**config.mk**
```make
export PLATFORM = ihp-sg13g2
export DESIGN_NAME = ram_arbiter_flat
export DESIGN_NICKNAME = d
export VERILOG_FILES = /design/src/rtl/ram_arbiter_if.sv /design/src/rtl/ram_arbiter.sv /design/src/flat_wrapper.sv
export SDC_FILE = /design/constraint.sdc
export NUM_CORES = 1
export LEC_CHECK = 0
export ABC_CLOCK_PERIOD_IN_PS = 1000
export BUFFER_PORTS_ARGS = -buffer_cell sg13g2_buf_2
export CAP_MARGIN = 15
export CORE_MARGIN = 20
export CORE_UTILIZATION = 45
export DETAILED_ROUTE_END_ITERATION = 6
export GPL_TIMING_DRIVEN = 0
export PLACE_DENSITY = 0.81
export SLEW_MARGIN = 10
export SYNTH_ARGS = -nofsm -noshare
export SYNTH_HDL_FRONTEND = slang
export SYNTH_SLANG_ARGS = --single-unit
```
**constraint.sdc**
```tcl
create_clock -name clk -period 1 [get_ports clk]
set_input_delay 0.2 -clock clk [delete_from_list [all_inputs] [get_ports clk]]
set_output_delay 0.2 -clock clk [all_outputs]
set_load 0.03 [all_outputs]
```
**src/rtl/ram_arbiter_if.sv**
```systemverilog
// Requester-side command/response bundle for ram_arbiter: req/gnt command handshake
// plus the read-return strobe and data.
interface ram_arbiter_if #(
   parameter int unsigned AW = 4,
   parameter int unsigned DW = 8
);
   logic          req;
   logic          we;
   logic [AW-1:0] addr;
   logic [DW-1:0] wdata;
   logic          gnt;
   logic          rvalid;
   logic [DW-1:0] rdata;

   modport master (
      output req, we, addr, wdata,
      input  gnt, rvalid, rdata
   );

   modport slave (
      input  req, we, addr, wdata,
      output gnt, rvalid, rdata
   );
endinterface

```
**src/rtl/ram_arbiter.sv**
```systemverilog
// Round-robin arbiter sharing one registered-read single-port RAM between requesters A and B.
// Winning command is registered onto the RAM bus; read data returns two cycles after grant.
module ram_arbiter #(
   parameter int unsigned AW = 4,
   parameter int unsigned DW = 8
) (
   input  logic          clk,
   input  logic          rst,
   ram_arbiter_if.slave  a,
   ram_arbiter_if.slave  b,
   output logic          ram_we,
   output logic [AW-1:0] ram_addr,
   output logic [DW-1:0] ram_wdata,
   input  logic [DW-1:0] ram_rdata
);

   logic last;   // 0 = A won most recently, 1 = B
   logic a_win;
   logic b_win;
   logic acc;
   logic s1_rd;
   logic s1_id;
   logic s2_rd;
   logic s2_id;

   // On a collision the requester that did not win last time gets the slot.
   always_comb begin
      a_win = 1'b0;
      b_win = 1'b0;
      if (!rst) begin
         if (a.req && b.req) begin
            a_win = last;
            b_win = ~last;
         end else begin
            a_win = a.req;
            b_win = b.req;
         end
      end
   end

   assign acc   = a_win | b_win;
   assign a.gnt = a_win;
   assign b.gnt = b_win;

   always_ff @(posedge clk or posedge rst) begin
      if (rst) begin
         last      <= 1'b0;
         ram_we    <= 1'b0;
         ram_addr  <= '0;
         ram_wdata <= '0;
         s1_rd     <= 1'b0;
         s1_id     <= 1'b0;
         s2_rd     <= 1'b0;
         s2_id     <= 1'b0;
      end else begin
         if (acc) begin
            last      <= b_win;
            ram_we    <= b_win ? b.we : a.we;
            ram_addr  <= b_win ? b.addr : a.addr;
            ram_wdata <= b_win ? b.wdata : a.wdata;
            s1_rd     <= b_win ? ~b.we : ~a.we;
            s1_id     <= b_win;
         end else begin
            // Address/data hold so the RAM bus does not toggle on idle cycles.
            ram_we <= 1'b0;
            s1_rd  <= 1'b0;
         end
         s2_rd <= s1_rd;
         s2_id <= s1_id;
      end
   end

   // ram_rdata is already registered in the RAM, so it lines up with the S2 stage.
   assign a.rvalid = s2_rd & ~s2_id;
   assign b.rvalid = s2_rd & s2_id;
   assign a.rdata  = ram_rdata;
   assign b.rdata  = ram_rdata;

endmodule

```
**src/flat_wrapper.sv**
```systemverilog
// flat-port wrapper written by rule: the top's interface ports become plain ports
module ram_arbiter_flat 
#(
   parameter int unsigned AW = 4,
   parameter int unsigned DW = 8
)
  (clk, rst, ram_we, ram_addr, ram_wdata, ram_rdata, a_req, a_we, a_addr, a_wdata, a_gnt, a_rvalid, a_rdata, b_req, b_we, b_addr, b_wdata, b_gnt, b_rvalid, b_rdata);
  ram_arbiter_if #(.AW(AW), .DW(DW)) a_i ();
  ram_arbiter_if #(.AW(AW), .DW(DW)) b_i ();
  input  logic clk;
  input  logic rst;
  output logic ram_we;
  output logic [AW-1:0] ram_addr;
  output logic [DW-1:0] ram_wdata;
  input  logic [DW-1:0] ram_rdata;
  input wire logic [$bits(a_i.req)-1:0] a_req;
  input wire logic [$bits(a_i.we)-1:0] a_we;
  input wire logic [$bits(a_i.addr)-1:0] a_addr;
  input wire logic [$bits(a_i.wdata)-1:0] a_wdata;
  output wire logic [$bits(a_i.gnt)-1:0] a_gnt;
  output wire logic [$bits(a_i.rvalid)-1:0] a_rvalid;
  output wire logic [$bits(a_i.rdata)-1:0] a_rdata;
  input wire logic [$bits(b_i.req)-1:0] b_req;
  input wire logic [$bits(b_i.we)-1:0] b_we;
  input wire logic [$bits(b_i.addr)-1:0] b_addr;
  input wire logic [$bits(b_i.wdata)-1:0] b_wdata;
  output wire logic [$bits(b_i.gnt)-1:0] b_gnt;
  output wire logic [$bits(b_i.rvalid)-1:0] b_rvalid;
  output wire logic [$bits(b_i.rdata)-1:0] b_rdata;
  assign a_i.req = a_req;
  assign a_i.we = a_we;
  assign a_i.addr = a_addr;
  assign a_i.wdata = a_wdata;
  assign a_gnt = a_i.gnt;
  assign a_rvalid = a_i.rvalid;
  assign a_rdata = a_i.rdata;
  assign b_i.req = b_req;
  assign b_i.we = b_we;
  assign b_i.addr = b_addr;
  assign b_i.wdata = b_wdata;
  assign b_gnt = b_i.gnt;
  assign b_rvalid = b_i.rvalid;
  assign b_rdata = b_i.rdata;
  ram_arbiter #(.AW(AW), .DW(DW)) u_core (.clk(clk), .rst(rst), .a(a_i), .b(b_i), .ram_we(ram_we), .ram_addr(ram_addr), .ram_wdata(ram_wdata), .ram_rdata(ram_rdata));
endmodule
```
Word level (Yosys, flattened, before mapping)
Index checks and enable logic that the tools add are counted.

word-level totals
  output and inout port bits = 33
  word-level logic and storage cells = 25
  register bits = 17

cells by class
  bitwise logic cells = 7
  mux-type cells = 10
  reductions and logical operators = 1

operators with widths
  operator             count
  $mux W1              8
  $mux W8              1
  $mux W4              1
  $not A1 Y1           4
  $and A1 B1 Y1        2
  $logic_and A1 B1 Y1  1
  $or A1 B1 Y1         1

Longest topological paths before layout
  depth in word-level cells = 5
  mapped depth = 5

Least setup slack after synthesis
OpenSTA, ideal clock, no wires.

  path type = in2out
  start point = input rst
  end point = output a_gnt
  buffers on the path = 3
  required time = 800 ps
  setup slack = 29 ps
  data arrival time = 771 ps
  stages = 4
  cells stage by stage = buf_8 > buf_4 > buf_4 > nor3_1

between the ends
  cells in the longest elaborated chain, start to end = 1

RTL lines
  item         line                RTL
  from (decl)  flat_wrapper.sv:11  input logic rst;
  $mux W1      ram_arbiter.sv:30   if (!rst) begin
  to (decl)    flat_wrapper.sv:20  output wire logic [$bits(a_i.gnt)-1:0] a_gnt;

Every way passes these cells.

Final worst setup path
  start point = input a_req
  end point = output a_gnt

between the ends
  cells in the longest elaborated chain, start to end = 3

RTL lines
  item                 line                RTL
  from (decl)          flat_wrapper.sv:16  input wire logic [$bits(a_i.req)-1:0] a_req;
  $logic_and A1 B1 Y1  ram_arbiter.sv:31   if (a.req && b.req) begin
  $mux W1 (*)          ram_arbiter.sv:31
  $mux W1 (*)          ram_arbiter.sv:30

Mark *: on every way between the ends. The rest lies on a longest branch, timed or not.

==> flow_summary.json <==
{
  "outcome": "finished clean",
  "synth_seq_area_share": 0.4359,
  "drt-metal2-wl_um": 3145,
  "crit_path_end_kind": "primary output",
  "fillerInstances": 165,
  "grt_start_max_net_pins": 9,
  "cp_cell_sequence": "buf_2 -> inv_4 -> buf_2 -> buf_4 -> nor3_2 -> buf_8",
  "clock-sinks": 17,
  "groute.usage.overall": 0.08425,
  "drc": 0,
  "synth.ff_latch_count": 17,
  "area_delta_synth_final_pct": 51.95,
  "crit_fanout": 8,
  "worst_slack_ns": 0.04075,
  "setup.worst_path.start_class": "input pin",
  "vias_per_cell": 6.188,
  "peakVddDrop_mv": 5.110,
  "portBuffers": 62,
  "diodes": 0,
  "path_common_cell": "buf_2",
  "synth_commonest_cells": "buf_1, dfrbpq_1, a221oi_1, nor3_1, or2_1",
  "antenna_found_initial": 0,
  "synth_area_um2": 1911,
  "syn_nets": 163,
  "maxCapViolations": 0,
  "maxSlewHeadroom": 0.9139,
  "whs_ns": 0.2078,
  "drive_above_1_share": 0.4507,
  "worstSetupPathType": "in -> out",
  "dr.pass1.iters": 4,
  "min_period_ns": 0.9592,
  "setup-violations-final": 0,
  "yosysWarnings": 1,
  "max_freq_mhz": 1042,
  "vias": 1318,
  "synthTopCellsByArea": "dfrbpq_1, a221oi_1, nor4_1",
  "arrival_ns": 0.76,
  "slowest_stage": "nor3_2",
  "root_buffer": "buf_2",
  "synthCells": 125,
  "clkLatencyLatePin_ns": 0.20,
  "dp_hpwl_um": 4702,
  "detail_route.wl_per_cell_um": 29.67,
  "place.gp.congestion": 0.6112,
  "rsz0062_at_grt": "false",
  "num_tap_cells": 0,
  "multiInputGateArea_um2": 803.8,
  "skew_ns": 0.009908,
  "die_h_um": 105.2,
  "grt_pass1_vias": 1397,
  "worst_slew_pin_slew_ns": 0.2159,
  "max_stage_delay_ns": 0.12,
  "syn_area_per_cell_um2": 15.28,
  "ys.flop_type": "dfrbpq_1",
  "required_ns": 0.80,
  "rows": 16,
  "grt_overflow": 0,
  "cts_buffer_depth": 2,
  "finalCritPeriodShare": 0.9592,
  "p_leak_nw": 91.94,
  "netlist.area_leader.share": 0.4359,
  "cts_tree": "done",
  "hold_buffers": 0,
  "synth_cell_type_count": 21,
  "cts_buffers": 5,
  "start_util": 0.4875,
  "grt_pass1_wl_um": 9777,
  "pre_cts_ws_ns": -0.4962,
  "hold_class": "reg -> reg",
  "fin_nets": 250,
  "boundaryPins": 71,
  "p_total_mw": 1.852,
  "synth_top_area_cell": "dfrbpq_1",
  "seq_area_um2": 834.6,
  "powerDensity_nw_per_um2": 637.9,
  "wirelength_um": 6320,
  "clk_pin_slew_ns": 0.05,
  "drv_slew": 0,
  "fanout_violations": 0,
  "first_iter_violations": 123,
  "ant_nets": 0,
  "die_area_um2": 11060,
  "wl_metal3_um": 2676,
  "hold_viol": 0,
  "coreArea_um2": 3919,
  "die_w_um": 105.2,
  "wl_metal4_um": 498,
  "htreeDepth": 2
}
[logic make-up after synthesis]
kind of cell	Yosys count	share of synthesized area
AOI/OAI and AO/OA	28	0.1700
and+or+nand+nor	48	0.2441
buffers and inverters	32	0.1500
DFF	17	0.4359
[metrics by stage]
| stage | cells | setup TNS, ns | instance area [µm²] | util |
|---|---|---|---|---|
| after floorplan | 125 | 0 | 1911 | - |
| after global placement | 187 | -0.1388 | 2473 | 0.6310 |
| after detailed placement | 201 | -5.136 | 2575 | 0.6569 |
| after CTS | 217 | -0.1088 | 2941 | 0.7505 |
| after global routing | 213 | 0 | 2903 | 0.7407 |
| final | 213 | 0 | 2903 | 0.7407 |
[sequential cells by signal, indices dropped and copies added (netlist names)]
register / flops
u_core.ram_addr: 4
u_core.ram_wdata: 8
u_core.s2_id: 1
u_core.s2_rd: 1
u_core.s1_rd: 1
u_core.ram_we: 1
u_core.last: 1
[worst max-delay path, delay by kind of cell]
| family | cells | cell delay, ns |
|---|---|---|
| simple gates | 1 | 0.12 |
| buf+inv | 5 | 0.44 |
[final timing paths]
kind,slack (ns),end,from,depth (start not counted)
worst max-delay path,0.04,a_gnt,a_req,6
worst min-delay path,0.21,u_core.s2_rd,u_core.s1_rd,0
worst max register to register,0.06,u_core.ram_wdata[3],u_core.last,5
worst min register to register,0.21,u_core.s2_rd,u_core.s1_rd,0
max in group asynchronous,0.28,u_core.last,rst,4
min in group asynchronous,0.43,u_core.s2_id,rst,3
[layout by cell type (no fill, tap or decap), types with 2 or more instances in the layout]
| cell | count |
|---|---|
| a21oi_1 | 12 |
| a221oi_1 | 13 |
| buf_1 | 26 |
| buf_16 | 4 |
| buf_2 | 76 |
| buf_4 | 3 |
| buf_8 | 5 |
| dfrbpq_1 | 16 |
| inv_1 | 4 |
| inv_4 | 2 |
| nor2_1 | 2 |
| nor3_1 | 12 |
| nor4_1 | 12 |
| o21ai_1 | 3 |
| or2_1 | 13 |
[repair_timing]
item,4_1_cts,5_1_grt
endpoints found under the setup margin,13,13
pin swaps,1,2
gates resized for setup,25,17
setup buffers,8,1
[area by class of cell]
cell class / count / area share
Sequential cell: 17 / 0.2875
Timing Repair Buffer: 82 / 0.2844
Multi-Input combinational cell: 76 / 0.2769
Buffer: 27 / 0.1206
Clock buffer: 5 / 0.01563
Inverter: 3 / 0.009375
Clock inverter: 3 / 0.005625
[power breakdown]
group / switching [mW] / internal, mW
sequential: 0.0320 / 1.02
clock: 0.168 / 0.108
combinational: 0.294 / 0.231
[layer usage]
| layer | global-route usage | share of wire |
|---|---|---|
| Metal4 | 0.007654 | 0.079 |
| Metal3 | 0.1235 | 0.42 |
| Metal5 | 0 | 0 |
| Metal2 | 0.2202 | 0.50 |
(Power assumes the default switching activity.)
